File: config.mk
export PLATFORM = ihp-sg13g2
export DESIGN_NAME = tpm_bus_arbiter
export DESIGN_NICKNAME = d
export VERILOG_FILES = /design/src/rtl/tpm_bus_arbiter.sv
export SDC_FILE = /design/constraint.sdc
export NUM_CORES = 1
export LEC_CHECK = 0
export BUFFER_PORTS_ARGS = -buffer_cell sg13g2_buf_2
export CAP_MARGIN = 20
export CORE_MARGIN = 17
export CORE_UTILIZATION = 53
export DETAILED_ROUTE_END_ITERATION = 10
export GPL_TIMING_DRIVEN = 0
export PLACE_DENSITY = 0.8
export RECOVER_POWER = 100
export SLEW_MARGIN = 20
export SYNTH_ARGS = -nofsm -noshare
export SYNTH_HDL_FRONTEND = slang
export SYNTH_SLANG_ARGS = --single-unit
File: constraint.sdc
create_clock -name clk_i -period 1.35 [get_ports clk_i]
set_clock_uncertainty 0.15 [all_clocks]
set_input_delay 0.0675 -clock clk_i [delete_from_list [all_inputs] [get_ports clk_i]]
set_output_delay 0.0675 -clock clk_i [all_outputs]
set_load 0.05 [all_outputs]
File: src/rtl/tpm_bus_arbiter.sv
// Two-port TPM register-file arbiter: LPC (port 0) and SPI (port 1) share one access port.
// Writes are queued per port; reads stall the front-end until the register file answers.

module tpm_arb_port #(
    parameter int WR_DEPTH    = 4,
    parameter int SYNC_STAGES = 2
) (
    input  logic        clk_i,
    input  logic        rst_n_i,
    input  logic        active,
    input  logic        wr,
    input  logic        req,
    input  logic [15:0] addr,
    input  logic [7:0]  wdata,
    input  logic        pop,
    output logic        act,
    output logic        act_rise,
    output logic        act_fall,
    output logic        req_rise,
    output logic        empty,
    output logic        drop,
    output logic [23:0] head
);
    localparam int AW = (WR_DEPTH > 1) ? $clog2(WR_DEPTH) : 1;

    typedef struct packed {
        logic [15:0] addr;
        logic [7:0]  data;
    } wr_ent_t;

    logic [SYNC_STAGES-1:0] act_sync, wr_sync, req_sync;
    logic [2:0]             prev_q;
    logic                   wr_s, req_s, wr_rise, full, push;
    wr_ent_t                mem [WR_DEPTH];
    logic [AW-1:0]          rd_ptr, wr_ptr;
    logic [AW:0]            count;

    assign act      = act_sync[SYNC_STAGES-1];
    assign wr_s     = wr_sync[SYNC_STAGES-1];
    assign req_s    = req_sync[SYNC_STAGES-1];
    assign act_rise = act & ~prev_q[2];
    assign act_fall = ~act & prev_q[2];
    assign wr_rise  = wr_s & ~prev_q[1];
    assign req_rise = req_s & ~prev_q[0];

    assign empty = (count == '0);
    assign full  = (count == (AW+1)'(WR_DEPTH));
    // A pop in the same cycle frees the slot, so a push to a full FIFO is still accepted then.
    assign push  = wr_rise & (~full | pop);
    assign drop  = wr_rise & full & ~pop;
    assign head  = mem[rd_ptr];

    always_ff @(posedge clk_i or negedge rst_n_i) begin
        if (!rst_n_i) begin
            act_sync <= '0;
            wr_sync  <= '0;
            req_sync <= '0;
            prev_q   <= '0;
            rd_ptr   <= '0;
            wr_ptr   <= '0;
            count    <= '0;
        end else begin
            act_sync[0] <= active;
            wr_sync[0]  <= wr;
            req_sync[0] <= req;
            for (int k = 1; k < SYNC_STAGES; k++) begin
                act_sync[k] <= act_sync[k-1];
                wr_sync[k]  <= wr_sync[k-1];
                req_sync[k] <= req_sync[k-1];
            end
            prev_q <= {act, wr_s, req_s};
            if (push) wr_ptr <= wr_ptr + 1'b1;
            if (pop)  rd_ptr <= rd_ptr + 1'b1;
            if (push && !pop)      count <= count + 1'b1;
            else if (pop && !push) count <= count - 1'b1;
        end
    end

    always_ff @(posedge clk_i) begin
        if (push) mem[wr_ptr] <= '{addr: addr, data: wdata};
    end
endmodule

module tpm_bus_arbiter #(
    parameter int WR_DEPTH    = 4,
    parameter int SYNC_STAGES = 2,
    parameter int TIMEOUT     = 64
) (
    input  logic        clk_i,
    input  logic        rst_n_i,
    input  logic [1:0]  p_active_i,
    input  logic [31:0] p_addr_i,
    input  logic [15:0] p_wdata_i,
    input  logic [1:0]  p_wr_i,
    output logic [1:0]  p_wr_done_o,
    input  logic [1:0]  p_req_i,
    output logic [1:0]  p_rd_o,
    output logic [15:0] p_rdata_o,
    output logic [1:0]  p_ovf_o,
    output logic [1:0]  owner_o,
    output logic [15:0] reg_addr_o,
    output logic [7:0]  reg_wdata_o,
    output logic        reg_wr_o,
    output logic        reg_rd_o,
    input  logic [7:0]  reg_rdata_i,
    input  logic        reg_done_i
);
    localparam int TW = $clog2(TIMEOUT + 1);

    typedef enum logic [2:0] {IDLE, WR_ISSUE, WR_WAIT, RD_ISSUE, RD_WAIT} state_t;

    state_t            state_q, state_d;
    logic [1:0]        act, act_rise, act_fall, req_rise, empty, drop, pop, req_g, grant;
    logic [1:0][23:0]  head;
    logic [1:0]        owner_q, owner_d, rd_pend_q, rd_pend_d, rd_q, rd_d;
    logic [1:0]        ovf_q, ovf_d, wr_done_q, wr_done_d;
    logic [1:0][7:0]   rdata_q, rdata_d;
    logic              last_q, last_d, o, release_g, tmo_fire, issuing;
    logic [TW-1:0]     tmo_q, tmo_d;
    logic [15:0]       addr_q, issue_addr;
    logic [7:0]        wdata_q, issue_wdata;

    for (genvar g = 0; g < 2; g++) begin : g_port
        tpm_arb_port #(.WR_DEPTH(WR_DEPTH), .SYNC_STAGES(SYNC_STAGES)) u_port (
            .clk_i    (clk_i),
            .rst_n_i  (rst_n_i),
            .active   (p_active_i[g]),
            .wr       (p_wr_i[g]),
            .req      (p_req_i[g]),
            .addr     (p_addr_i[16*g +: 16]),
            .wdata    (p_wdata_i[8*g +: 8]),
            .pop      (pop[g]),
            .act      (act[g]),
            .act_rise (act_rise[g]),
            .act_fall (act_fall[g]),
            .req_rise (req_rise[g]),
            .empty    (empty[g]),
            .drop     (drop[g]),
            .head     (head[g])
        );
    end

    assign o         = owner_q[1];
    // A port with queued writes keeps asking for the bus even after its frame ended.
    assign req_g     = act | ~empty;
    assign release_g = (owner_q != 2'b00) && !act[o] && empty[o] && (state_q == IDLE);
    assign tmo_fire  = (tmo_q == TW'(TIMEOUT));

    assign issuing     = (state_q == WR_ISSUE) || (state_q == RD_ISSUE);
    assign issue_addr  = (state_q == WR_ISSUE) ? head[o][23:8]
                                               : (o ? p_addr_i[31:16] : p_addr_i[15:0]);
    assign issue_wdata = (state_q == WR_ISSUE) ? head[o][7:0] : wdata_q;

    assign reg_wr_o    = (state_q == WR_ISSUE);
    assign reg_rd_o    = (state_q == RD_ISSUE);
    assign reg_addr_o  = issuing ? issue_addr : addr_q;
    assign reg_wdata_o = issuing ? issue_wdata : wdata_q;
    assign owner_o     = owner_q;
    assign p_rd_o      = rd_q;
    assign p_rdata_o   = rdata_q;
    assign p_ovf_o     = ovf_q;
    assign p_wr_done_o = wr_done_q;

    always_comb begin
        state_d   = state_q;
        pop       = '0;
        tmo_d     = tmo_q;
        rd_pend_d = (rd_pend_q | req_rise) & ~act_fall;
        rd_d      = rd_q & ~req_rise;
        rdata_d   = rdata_q;
        ovf_d     = ovf_q;
        wr_done_d = '0;
        owner_d   = owner_q;
        last_d    = last_q;
        grant     = '0;

        if (owner_q == 2'b00) begin
            grant = (req_g == 2'b11) ? (last_q ? 2'b01 : 2'b10) : req_g;
            if (grant != 2'b00) begin
                owner_d = grant;
                last_d  = grant[1];
                rd_d    = rd_d & ~grant;
                ovf_d   = ovf_d & ~(grant & act_rise);
            end
        end else if (release_g) begin
            owner_d = '0;
        end
        ovf_d = ovf_d | drop;

        case (state_q)
            IDLE: begin
                if (owner_q != 2'b00) begin
                    if (!empty[o])                  state_d = WR_ISSUE;
                    else if (rd_pend_q[o] && act[o]) state_d = RD_ISSUE;
                end
            end
            WR_ISSUE: begin
                pop[o]  = 1'b1;
                tmo_d   = '0;
                state_d = WR_WAIT;
            end
            WR_WAIT: begin
                if (reg_done_i) begin
                    wr_done_d[o] = 1'b1;
                    state_d      = IDLE;
                end else if (tmo_fire) begin
                    ovf_d[o] = 1'b1;
                    state_d  = IDLE;
                end else begin
                    tmo_d = tmo_q + 1'b1;
                end
            end
            RD_ISSUE: begin
                rd_pend_d[o] = 1'b0;
                tmo_d        = '0;
                state_d      = RD_WAIT;
            end
            RD_WAIT: begin
                if (reg_done_i) begin
                    rdata_d[o] = reg_rdata_i;
                    rd_d[o]    = 1'b1;
                    state_d    = IDLE;
                end else if (tmo_fire) begin
                    rdata_d[o] = 8'hFF;
                    rd_d[o]    = 1'b1;
                    ovf_d[o]   = 1'b1;
                    state_d    = IDLE;
                end else begin
                    tmo_d = tmo_q + 1'b1;
                end
            end
            default: state_d = IDLE;
        endcase
    end

    always_ff @(posedge clk_i or negedge rst_n_i) begin
        if (!rst_n_i) begin
            state_q   <= IDLE;
            owner_q   <= '0;
            last_q    <= 1'b1;
            rd_pend_q <= '0;
            rd_q      <= '0;
            rdata_q   <= '0;
            ovf_q     <= '0;
            wr_done_q <= '0;
            tmo_q     <= '0;
            addr_q    <= '0;
            wdata_q   <= '0;
        end else begin
            state_q   <= state_d;
            owner_q   <= owner_d;
            last_q    <= last_d;
            rd_pend_q <= rd_pend_d;
            rd_q      <= rd_d;
            rdata_q   <= rdata_d;
            ovf_q     <= ovf_d;
            wr_done_q <= wr_done_d;
            tmo_q     <= tmo_d;
            if (issuing) begin
                addr_q  <= issue_addr;
                wdata_q <= issue_wdata;
            end
        end
    end
endmodule

==> results by group, run 1 <==
Hold path
  • Worst hold path type: flop to flop

Floorplanning
  • DIE AREA: approximately 0.06 mm2
  • Die Y: roughly 250 um
  • Placeable Area: 0.0438 mm2
  • Row cnt: 55
  • Starting Density: 54.0%
  • Ports: 115
  • Die W: 245 um
  • Well Taps: 0

Worst setup path
  • CP top delay family: compound AO/OA/AOI/OAI gates
  • Worst Setup End Kind: output port
  • Crit-path max FO: 8
  • Crit-path slowest cell: o21ai_1
  • CP arrival: 1.66 ns
  • WS Path Type: flop to output port
  • Startpoint Class: flop
  • Crit-path cells: buf_2 > buf_8 > buf_8 > nor2b_1 > a21oi_2 > o21ai_1 > nor4_2 > o21ai_1 > buf_4
  • Critical Path RT: 1.13 ns
  • Buf/Inv on CP: 4
  • Critical Path Max Stage Delay: around 0.21 ns

Finish
  • Area added between synthesis and finish: 42.0%
  • Final net count: approximately 1700
  • N_diodes: 0
  • Share of post-route cells with drive strength above 1: 22.4%
  • Commonest cells after routing, fill and taps aside: dfrbpq_1 (277), mux2_1 (225), tiehi (192)
  • Design area: 0.0336 mm2
  • Final core occ: between 70% and 80%
  • Commonest non-fill, non-tap cell in the layout: dfrbpq_1
  • Fin cells: 1659
  • Fillcell total: 1515

Yosys
  • Avg Cell Area, Syn: approximately 22 um2
  • Synth area leaders: dfrbpq_1 (59%), mux2_1 (17%), nor2_1 (2.7%), a21oi_1 (2.7%), mux4_1 (2.6%)
  • Post-synth top area cell: dfrbpq_1
  • Cells after Synth: 1059
  • Prevailing post-synth register cell: dfrbpq_1
  • Post-synth top area share: 59.0%
  • Post-Syn Area: roughly 0.024 mm2
  • Yosys reg bits: 285
  • Sequential share of the synthesized area: 59.0%
  • Synth cell types: 29
  • Synth Warn #: 1

Clock network
  • Htree depth: 3
  • Worst skew pair latency: about 0.32 ns
  • # clock sinks: 285
  • Root buf cell: buf_8
  • Total CTS buffers: 45
  • Clock transition at path regs: 0.03 ns
  • TritonCTS clock tree: built
  • CTS Buffer Depth: 3

Run status
  • Run status: finished, violations left
  • Failing checks: setup timing

Pwr
  • Static Leak: ~1000 nW
  • Peak supply drop: 17700 uV
  • Pwr dens: 1200 mW/mm2
  • Power Total: 40.4 mW

Timing
  • Worst-Margin Slew: 0.410 ns
  • Unrepaired setup endpoints after global routing: yes
  • Final hold vios: 0
  • Setup TNS: -94.60 ns
  • Min Tclk post-route: around 1.9 ns
  • Max-fanout violation count: 0
  • Max frequency: 533 MHz
  • Final worst slack: -0.525 ns
  • Final Setup Violations: roughly 280
  • Fin crit share: 139%
  • Final Slew Violations: 0
  • Max-slew headroom: between 80 and 90%

Global routing
  • Vias in the first global route: 10336
  • Global-route wire length before repair: 81700 um
  • Largest net degree at the start of global routing: 9
  • Gr usage total: 11.9%
  • Antenna violations before repair: 1
  • Remaining global-route overflow: 0

Placement
  • Placed Cells: 1433
  • Area after DPL: 0.0269 mm2
  • Number of port buffers: 114
  • Placer congestion estimate: 0.506
  • Final HPWL DP: 35600 um

Drt
  • Drt initial violations: approximately 950
  • DRT Wirelength: 59000 um
  • Initial DRT Pass Iterations: 5
  • DR WL Metal4: about 4300 um
  • Wl on Metal2: 30900 um
  • Routed vias/inst: around 6.3
  • Via count: 10396
  • Post-route antenna net violation count: 0
  • DRC Markers: 0
  • Drt wl/cell: 35.6 um
  • Metal3 WL: 23900 um

Run
  • MaxCap Viol Count: 0
-- metal layers --
metal	GRT usage [%]	vias to the layer above	part of all wire (%)
Metal2	30.4	4936	52
Metal1	-	4927	-
Metal4	0.684	4	7.3
Metal5	0	-	0.0068
Metal3	17.8	529	40
-- final timing paths --
check | from | to | slack (ns) | cells after the start
setup / recovery | g_port[0].u_port.rd_ptr[1] | reg_addr_o[4] | -0.53 | 9
hold reg to reg | g_port[1].u_port.wr_sync[0] | g_port[1].u_port.wr_sync[1] | 0.04 | 0
min in group asynchronous | rst_n_i | tmo_q[6] | 0.19 | 3
max in group asynchronous | rst_n_i | g_port[0].u_port.count[0] | 0.22 | 5
setup reg to reg | state_q[1] | addr_q[13] | -0.52 | 16
hold / removal | g_port[1].u_port.wr_sync[0] | g_port[1].u_port.wr_sync[1] | 0.04 | 0
-- power breakdown --
| part | switching [mW] | internal (mW) | total [mW] |
|---|---|---|---|
| clock | 2.56 | 4.83 | 7.39 |
| sequential | 1.40 | 16.5 | 17.9 |
| combinational | 6.99 | 8.07 | 15.1 |
| total | 11.0 | 29.4 | 40.4 |
-- timing repair --
action | in CTS | in global routing
setup buffers | 95 | 54
resized for setup | 283 | 84
endpoints found under the setup margin | 274 | 284
pin swaps | 48 | 38
hold endpoints to repair | 219 | 0
hold buffers | 63 | 0
-- metrics by stage --
stage	setup WS (ns)	hold WS, ns
2_1_floorplan	-0.319	-0.0503
3_3_place_gp	-0.357	0.00815
3_5_place_dp	-0.697	0.00891
4_1_cts	-0.416	0.0403
5_1_grt	-0.589	0.0417
6_report	-0.525	0.0406
-- synthesized netlist by cell type (12+ instances only) --
master / instances
o21ai_1: 37
mux4_1: 16
and2_1: 13
nor4_1: 14
nor2b_1: 62
dfrbpq_1: 285
buf_8: 18
a21oi_1: 71
mux2_1: 225
inv_1: 39
nand2_1: 37
nand3_1: 13
buf_1: 37
nor3_1: 14
nand2b_1: 12
nor2_1: 89
-- layout make-up --
class,instances,area (um2),area share (%)
Clock buffer,50,2050,6.10
Multi-Input combinational cell,661,8820,26.3
Sequential cell,285,14000,41.6
Tie cell,192,1390,4.15
Timing Repair Buffer,371,5680,16.9
Buffer,61,1460,4.34
Inverter,39,212,0.632
-- worst reg2reg max path, stage delays in order, from the launching register on --
cell	delay [ns]
dfrbpq_2	0.19
buf_8	0.09
nor2b_2	0.07
buf_8	0.09
nand2_2	0.08
buf_2	0.12
buf_4	0.11
nor2_1	0.11
nor4_2	0.07
o21ai_1	0.14
buf_1	0.11
buf_1	0.08
buf_1	0.08
buf_1	0.08
buf_1	0.07
buf_1	0.07
buf_1	0.07
-- cells by family after synthesis --
| kind of cell | share of synthesized area, % |
|---|---|
| buf+inv | 4.77 |
| other cells | 0.0307 |
| xor+xnor | 1.17 |
| compound gates | 5.37 |
| flops | 59.0 |
| simple gates | 9.78 |
| mux | 19.8 |
-- sequential cells by signal (all words and copies together), names as in the netlist --
name                    cells
wdata_q                     8
tmo_q                       7
g_port.u_port.req_sync      4
last_q                      1
p_wr_done_o                 2
g_port.u_port.act_sync      4
owner_o                     2
g_port.u_port.wr_ptr        4
rd_pend_q                   2
addr_q                     16
g_port.u_port.mem         192
p_rd_o                      2
g_port.u_port.count         6
g_port.u_port.prev_q        6
g_port.u_port.wr_sync       4
p_rdata_o                  16
p_ovf_o                     2
g_port.u_port.rd_ptr        4
state_q                     3
(Power assumes the default switching activity.)
==> inputs of run 2 (changes only) <==
CORE_UTILIZATION = 39   (was 53)
PLACE_DENSITY = 0.62   (was 0.8)
==> run 2 against run 1 <==
Against the previous run: the run still ends with setup timing unresolved; clock power about the same; final cell count increased by 0.96%; core utilization decreased by 18 points; total power increased by 1.3%; critical path depth increased by 2; sequential share of layout area decreased by 1.4 points; global-route usage decreased by 3.4 points; design area increased by 3.4%; combinational power increased by 5%; critical path type unchanged.
==> results by group, run 2 (synthesis gave the netlist of run 1 again) <==
Run status
  • Run status: finished, violations left (unchanged)
  • Failing checks: setup timing (unchanged)

Clock network
  • # clock sinks: 285 (unchanged)
  • Root buf cell: buf_8 (unchanged)
  • TritonCTS clock tree: built (unchanged)
  • Htree depth: 3 (unchanged)
  • Clock transition at path regs: 0.03 ns (about the same)
  • CTS Buffer Depth: 3 (unchanged)
  • Total CTS buffers: 45 (unchanged)
  • Worst skew pair latency: 0.31 ns (was 0.32 ns)

Worst setup path
  • Crit-path slowest cell: buf_4 (was o21ai_1)
  • Crit-path max FO: 8 (unchanged)
  • Critical Path Max Stage Delay: 0.19 ns (was 0.21 ns)
  • CP top delay family: buffers and inverters (was compound AO/OA/AOI/OAI gates)
  • Crit-path cells: buf_8 > nor2b_2 > buf_8 > nand2b_1 > buf_8 > buf_16 > buf_16 > nor2_2 > nor4_2 > o21ai_1 > buf_4 (was buf_2 > buf_8 > buf_8 > nor2b_1 > a21oi_2 > o21ai_1 > nor4_2 > o21ai_1 > buf_4)
  • Critical Path RT: 1.13 ns (about the same)
  • Reg2reg start: state_q[1] (unchanged)
  • R2r setup slk: -0.42 ns (was -0.52 ns)
  • Worst Setup End Kind: output port (unchanged)
  • CP most frequent cell: buf_8
  • Buf/Inv on CP: 6 (was 4)
  • Startpoint Class: flop (unchanged)
  • FF-to-FF path depth: 17 (was 16)
  • WS Path Type: flop to output port (unchanged)
  • CP arrival: 1.59 ns (was 1.66 ns)
  • FF-to-FF End: addr_q[8] (was addr_q[13])

Finish
  • Final net count: 1737 (was 1721)
  • Final core occ: 58.4% (was 76.7%)
  • N_diodes: 0 (unchanged)
  • Area occupied by multi-input gates: 0.00892 mm2 (was 0.00882 mm2)
  • Most flops, register: g_port.u_port.mem (unchanged)
  • Commonest non-fill, non-tap cell in the layout: dfrbpq_1 (unchanged)
  • Max FFs per register: 192 (unchanged)
  • Fillcell total: 2812 (was 1515)
  • Area added between synthesis and finish: 46.8% (was 42.0%)
  • Share of post-route cells with drive strength above 1: 24.2% (was 22.4%)
  • Sequential Area: 0.0140 mm2 (about the same)
  • Commonest cells after routing, fill and taps aside: dfrbpq_1 (280), mux2_1 (225), tiehi (192) (was dfrbpq_1 (277), mux2_1 (225), tiehi (192))

Pwr
  • Static Leak: 1930 nW (was 1020 nW)
  • Peak supply drop: 21300 uV (was 17700 uV)
  • Pwr dens: 1180 mW/mm2 (was 1200 mW/mm2)

Drt
  • Drt wl/cell: 32.0 um (was 35.6 um)
  • Via count: 9356 (was 10396)
  • Routed vias/inst: 5.59 (was 6.27)
  • Drt initial violations: 405 (was 954)
  • Initial DRT Pass Iterations: 4 (was 5)
  • Post-route antenna net violation count: 0 (unchanged)
  • DRT Wirelength: 53600 um (was 59000 um)
  • DRC Markers: 0 (unchanged)

Hold path
  • Hold path startpoint: g_port[1].u_port.wr_sync[0] (unchanged)
  • Hold EP: g_port[1].u_port.wr_sync[1] (unchanged)
  • Worst hold path depth: 0 (unchanged)
  • Worst hold path type: flop to flop (unchanged)

Floorplanning
  • Die W: 280 um (was 245 um)
  • Starting Density: 39.8% (was 54.0%)
  • DIE AREA: 0.0785 mm2 (was 0.0601 mm2)
  • Ports: 115 (unchanged)
  • Row cnt: 64 (was 55)
  • Well Taps: 0 (unchanged)
  • Placeable Area: 0.0595 mm2 (was 0.0438 mm2)
  • Die Y: 280 um (was 245 um)

Timing
  • Worst-Margin Slew: 0.289 ns (was 0.410 ns)
  • Unrepaired setup endpoints after global routing: yes (unchanged)
  • Max-fanout violation count: 0 (unchanged)
  • Fin crit share: 134% (was 139%)
  • Max-slew headroom: 88.5% (was 83.6%)
  • Final worst slack: -0.458 ns (was -0.525 ns)
  • Final Slew Violations: 0 (unchanged)
  • Final Setup Violations: 236 (was 277)
  • Final hold vios: 0 (unchanged)
  • Max frequency: 553 MHz (was 533 MHz)
  • Setup TNS: -59.78 ns (was -94.60 ns)
  • Hold_ws: 0.0386 ns (was 0.0406 ns)
  • Min Tclk post-route: 1.81 ns (was 1.88 ns)

Global routing
  • Gr usage total: 8.47% (was 11.9%)
  • Remaining global-route overflow: 0 (unchanged)
  • Global-route wire length before repair: 75500 um (was 81700 um)
  • Antenna violations before repair: 0 (was 1)
  • Vias in the first global route: 9834 (was 10336)
  • Largest net degree at the start of global routing: 9 (unchanged)

Placement
  • Final HPWL DP: 37700 um (was 35600 um)
  • Placer congestion estimate: 0.480 (was 0.506)
  • Post-Place Worst Slack: -0.723 ns (was -0.697 ns)
  • Number of port buffers: 114 (unchanged)

Run
  • MaxCap Viol Count: 0 (unchanged)
## run 2: cell types whose count changed in the layout (fill, tap and decap cells not counted), moves of 3 or more
cell / change
buf_16: +24
buf_2: -10
dfrbpq_1: +3
dfrbpq_2: -3
nand2_1: -3
nand2_2: +3
nor2_1: -9
nor2_2: +9
nor2b_1: -3
nor2b_2: +3
nor3_1: -5
nor3_2: +5
## run 2: stage by stage
| stage | instance area, um2 | power, mW | instances |
|---|---|---|---|
| floorplan | 25400 | 25.2 | 1250 |
| global placement | 26400 | 27.9 | 1364 |
| detailed placement | 26900 | 28.5 | 1433 |
| CTS | 32100 | 38.6 | 1596 |
| global route | 34700 | 42.5 | 1675 |
| finish | 34700 | 40.9 | 1675 |
## run 2: power breakdown
part           switching [mW]  internal [mW]  total [mW]
Sequential               1.23           16.5        17.8
Combinational            6.81           8.98        15.8
Clock                    2.54           4.83        7.37
Total                    10.6           30.4        40.9
## run 2: worst max path at each step
stage | start | to | slack, ns | cells past startpoint
3_5_place_dp | g_port[0].u_port.rd_ptr[1] | reg_addr_o[1] | -0.72 | 9
5_1_grt | state_q[1] | reg_addr_o[13] | -0.56 | 11
4_1_cts | owner_o[1] | reg_addr_o[6] | -0.46 | 8
3_3_place_gp | state_q[1] | reg_addr_o[1] | -0.41 | 6
6_report | state_q[1] | reg_addr_o[13] | -0.46 | 11
2_1_floorplan | owner_o[1] | addr_q[13] | -0.32 | 8
## run 2: repair_timing
item | in CTS | in global routing
cloned | 0 | 0
pin swaps | 37 | 58
endpoints found under the hold margin | 219 | 0
endpoints found under the setup margin | 286 | 279
hold buffers | 63 | 0
setup buffers | 54 | 89
resized for setup | 251 | 196
## run 2: layout make-up
cell class | count | area share, %
plain buffers | 63 | 4.73
clock buffers | 50 | 5.90
inverters | 39 | 0.648
multi-input cells | 661 | 25.7
flip-flops and latches | 285 | 40.2
tie cells | 192 | 4.01
repair buffers | 385 | 18.8
## run 2: layer usage
layer / GRT usage [%] / routed length, um / share of wire, % / vias up
Metal2: 20.5 / 29500 / 55 / 4267
Metal1: - / - / - / 4958
Metal4: 0.0165 / 709 / 1.3 / 2
Metal3: 14.0 / 23400 / 44 / 129
Metal5: 0 / 7 / 0.013 / -
==> inputs of run 3 (changes only) <==
CORE_UTILIZATION = 35   (was 39)
PLACE_DENSITY = 0.57   (was 0.62)
==> run 3 against run 2 <==
Against the previous run: the run still ends with setup timing unresolved; final cell count shrank 0.78%; wire length grew 0.87%; sequential cell count is the same; sequential power is essentially flat; total power shrank 0.65%; core utilization shrank 6.7 points; sequential share of layout area grew 0.30 points; clock power grew 0.7%; highest routed layer is now Metal4.
==> results by group, run 3 (synthesis gave the netlist of run 1 again) <==
Pwr
  • Peak supply drop: 19900 uV (was 21300 uV)
  • Net switching power: 10.5 mW (was 10.6 mW)
  • Register share of total power: 43.6% (was 43.4%)
  • Power Total: 40.7 mW (was 40.9 mW)
  • Sw Ratio: 25.8% (was 25.9%)
  • Pint: 30.2 mW (was 30.4 mW)
  • Clock Power Share: 18.2% (was 18.0%)
  • Combinational share of power: 38.1% (was 38.6%)
  • Pwr dens: 1180 mW/mm2 (about the same)
  • Static Leak: 2360 nW (was 1930 nW)

Drt
  • Initial DRT Pass Iterations: 4 (unchanged)
  • Routed vias/inst: 5.63 (was 5.59)
  • Drt wl/cell: 32.5 um (was 32.0 um)
  • Wl on Metal2: 28900 um (was 29500 um)
  • Post-route antenna net violation count: 0 (unchanged)
  • DR WL Metal4: 652 um (was 709 um)
  • DRT Wirelength: 54000 um (was 53600 um)
  • DRC Markers: 0 (unchanged)
  • Drt initial violations: 417 (was 405)
  • Via count: 9354 (was 9356)
  • Metal3 WL: 24500 um (was 23400 um)

Timing
  • Fin crit share: 135% (was 134%)
  • Final worst slack: -0.466 ns (was -0.458 ns)
  • Unrepaired setup endpoints after global routing: yes (unchanged)
  • Max frequency: 551 MHz (was 553 MHz)
  • Setup TNS: -66.91 ns (was -59.78 ns)
  • Min Tclk post-route: 1.82 ns (was 1.81 ns)
  • Final Setup Violations: 238 (was 236)
  • Max-slew headroom: 88.2% (was 88.5%)
  • Max-fanout violation count: 0 (unchanged)
  • Final Slew Violations: 0 (unchanged)
  • Final hold vios: 0 (unchanged)
  • Hold_ws: 0.0408 ns (was 0.0386 ns)
  • Worst-Margin Slew: 0.295 ns (was 0.289 ns)

Clock network
  • Htree depth: 3 (unchanged)
  • Total CTS buffers: 45 (unchanged)
  • Worst skew pair latency: 0.31 ns (about the same)
  • Root buf cell: buf_8 (unchanged)
  • Clock transition at path regs: 0.03 ns (about the same)
  • TritonCTS clock tree: built (unchanged)
  • CTS Buffer Depth: 3 (unchanged)
  • # clock sinks: 285 (unchanged)

Finish
  • Fillcell total: 3484 (was 2812)
  • Fin cells: 1662 (was 1675)
  • Commonest non-fill, non-tap cell in the layout: dfrbpq_1 (unchanged)
  • Share of post-route cells with drive strength above 1: 23.8% (was 24.2%)
  • Final core occ: 51.7% (was 58.4%)
  • Final net count: 1724 (was 1737)
  • Commonest cells after routing, fill and taps aside: dfrbpq_1 (279), mux2_1 (225), tiehi (192) (was dfrbpq_1 (280), mux2_1 (225), tiehi (192))
  • Max FFs per register: 192 (unchanged)
  • Area added between synthesis and finish: 45.8% (was 46.8%)
  • Design area: 0.0345 mm2 (was 0.0347 mm2)
  • Most flops, register: g_port.u_port.mem (unchanged)
  • N_diodes: 0 (unchanged)

Worst setup path
  • Reg2reg start: owner_o[1] (was state_q[1])
  • R2r setup slk: -0.47 ns (was -0.42 ns)
  • CP top delay family: buffers and inverters (unchanged)
  • WS Path Type: flop to flop (was flop to output port)
  • Critical Path Source: owner_o[1] (was state_q[1])
  • CP arrival: 1.86 ns (was 1.59 ns)
  • Buf/Inv on CP: 12 (was 6)
  • Startpoint Class: flop (unchanged)
  • Crit-path max FO: 8 (unchanged)
  • CP Capture Point: addr_q[7] (was reg_addr_o[13])
  • Worst Setup End Kind: flop (was output port)
  • Critical Path Max Stage Delay: 0.20 ns (was 0.19 ns)
  • CP most frequent cell: buf_1 (was buf_8)
  • FF-to-FF path depth: 16 (was 17)
  • FF-to-FF End: addr_q[7] (was addr_q[8])
  • Crit-path cells: buf_8 > buf_8 > buf_16 > buf_16 > buf_16 > mux2_1 > and2_1 > nor4_2 > o21ai_1 > buf_1 > buf_2 > buf_2 > buf_2 > buf_1 > buf_1 > buf_1 (was buf_8 > nor2b_2 > buf_8 > nand2b_1 > buf_8 > buf_16 > buf_16 > nor2_2 > nor4_2 > o21ai_1 > buf_4)
  • Levels on crit path: 16 (was 11)
  • Crit-path slowest cell: dfrbpq_2 (was buf_4)
  • Critical Path RT: 1.40 ns (was 1.13 ns)

Floorplanning
  • Ports: 115 (unchanged)
  • Die W: 294 um (was 280 um)
  • Die Y: 294 um (was 280 um)
  • Starting Density: 35.5% (was 39.8%)
  • Row cnt: 68 (was 64)
  • Placeable Area: 0.0666 mm2 (was 0.0595 mm2)
  • DIE AREA: 0.0864 mm2 (was 0.0785 mm2)
  • Well Taps: 0 (unchanged)

Global routing
  • Global-route wire length before repair: 78100 um (was 75500 um)
  • Gr usage total: 8.03% (was 8.47%)
  • Antenna violations before repair: 0 (unchanged)
  • Vias in the first global route: 10035 (was 9834)
  • Largest net degree at the start of global routing: 9 (unchanged)
  • Remaining global-route overflow: 0 (unchanged)

Run status
  • Run status: finished, violations left (unchanged)
  • Failing checks: setup timing (unchanged)

Run
  • MaxCap Viol Count: 0 (unchanged)

Hold path
  • Worst hold path type: flop to flop (unchanged)

Placement
  • Area after DPL: 0.0269 mm2 (about the same)
  • Final HPWL DP: 38400 um (was 37700 um)
  • Number of port buffers: 114 (unchanged)
  • Placer congestion estimate: 0.480 (about the same)
  • Post-Place Worst Slack: -0.779 ns (was -0.723 ns)
  • Placed Cells: 1431 (was 1433)
## run 3: cell count changes in the layout (fill, tap and decap cells not counted), moves of 4 or more
cell	change
buf_1	-15
nor2_2	-5
nor2_1	+5
buf_4	+4
## run 3: layer usage
| layer | vias up | global-route usage (%) | part of all wire (%) |
|---|---|---|---|
| Metal5 | - | 0 | 0 |
| Metal4 | 0 | 0.0494 | 1.2 |
| Metal3 | 119 | 13.7 | 45 |
| Metal2 | 4298 | 18.9 | 53 |
| Metal1 | 4937 | - | - |
## run 3: cell type report
| cell class | count | area (um2) | share of cell area (%) |
|---|---|---|---|
| Inverter | 39 | 218 | 0.632 |
| Multi-Input combinational cell | 661 | 8870 | 25.7 |
| Buffer | 62 | 1530 | 4.45 |
| Tie cell | 192 | 1390 | 4.04 |
| Clock buffer | 50 | 2050 | 5.95 |
| Timing Repair Buffer | 373 | 6430 | 18.7 |
| Sequential cell | 285 | 14000 | 40.5 |
## run 3: worst min path at each step
stage                                 from                           end  slack (ns)  depth (start not counted)
4_1_cts                       p_addr_i[27]                    addr_q[11]        0.02                          4
6_report       g_port[1].u_port.wr_sync[0]   g_port[1].u_port.wr_sync[1]        0.04                          0
3_5_place_dp                    p_req_i[1]  g_port[1].u_port.req_sync[0]       0.009                          1
3_3_place_gp                    p_req_i[1]  g_port[1].u_port.req_sync[0]       0.008                          1
2_1_floorplan                p_active_i[0]  g_port[0].u_port.act_sync[0]       -0.05                          0
5_1_grt                         p_req_i[1]  g_port[1].u_port.req_sync[0]        0.01                          2
## run 3: power by group through the flow
stage | Combinational [mW] | Sequential, mW | Clock, mW
2_1_floorplan | 7.44 | 17.8 | 0
3_3_place_gp | 10.3 | 17.7 | 0
3_5_place_dp | 10.8 | 17.8 | 0
4_1_cts | 14.4 | 17.7 | 7.48
5_1_grt | 16.5 | 18.0 | 7.79
6_report | 15.5 | 17.7 | 7.42
## run 3: worst reg2reg max path: cells and delay by family, from the launching register on
family / cells / stage delay (ns)
compound gates: 1 / 0.10
simple gates: 2 / 0.23
buf+inv: 12 / 0.86
flops: 1 / 0.20
mux: 1 / 0.15
## run 3: what timing repair did
| item | 4_1_cts | 5_1_grt |
|---|---|---|
| resized for setup | 334 | 84 |
| hold endpoints to repair | 219 | 0 |
| hold buffers | 63 | 0 |
| setup buffers | 96 | 56 |
| pin swaps | 39 | 40 |
| endpoints found under the setup margin | 275 | 268 |
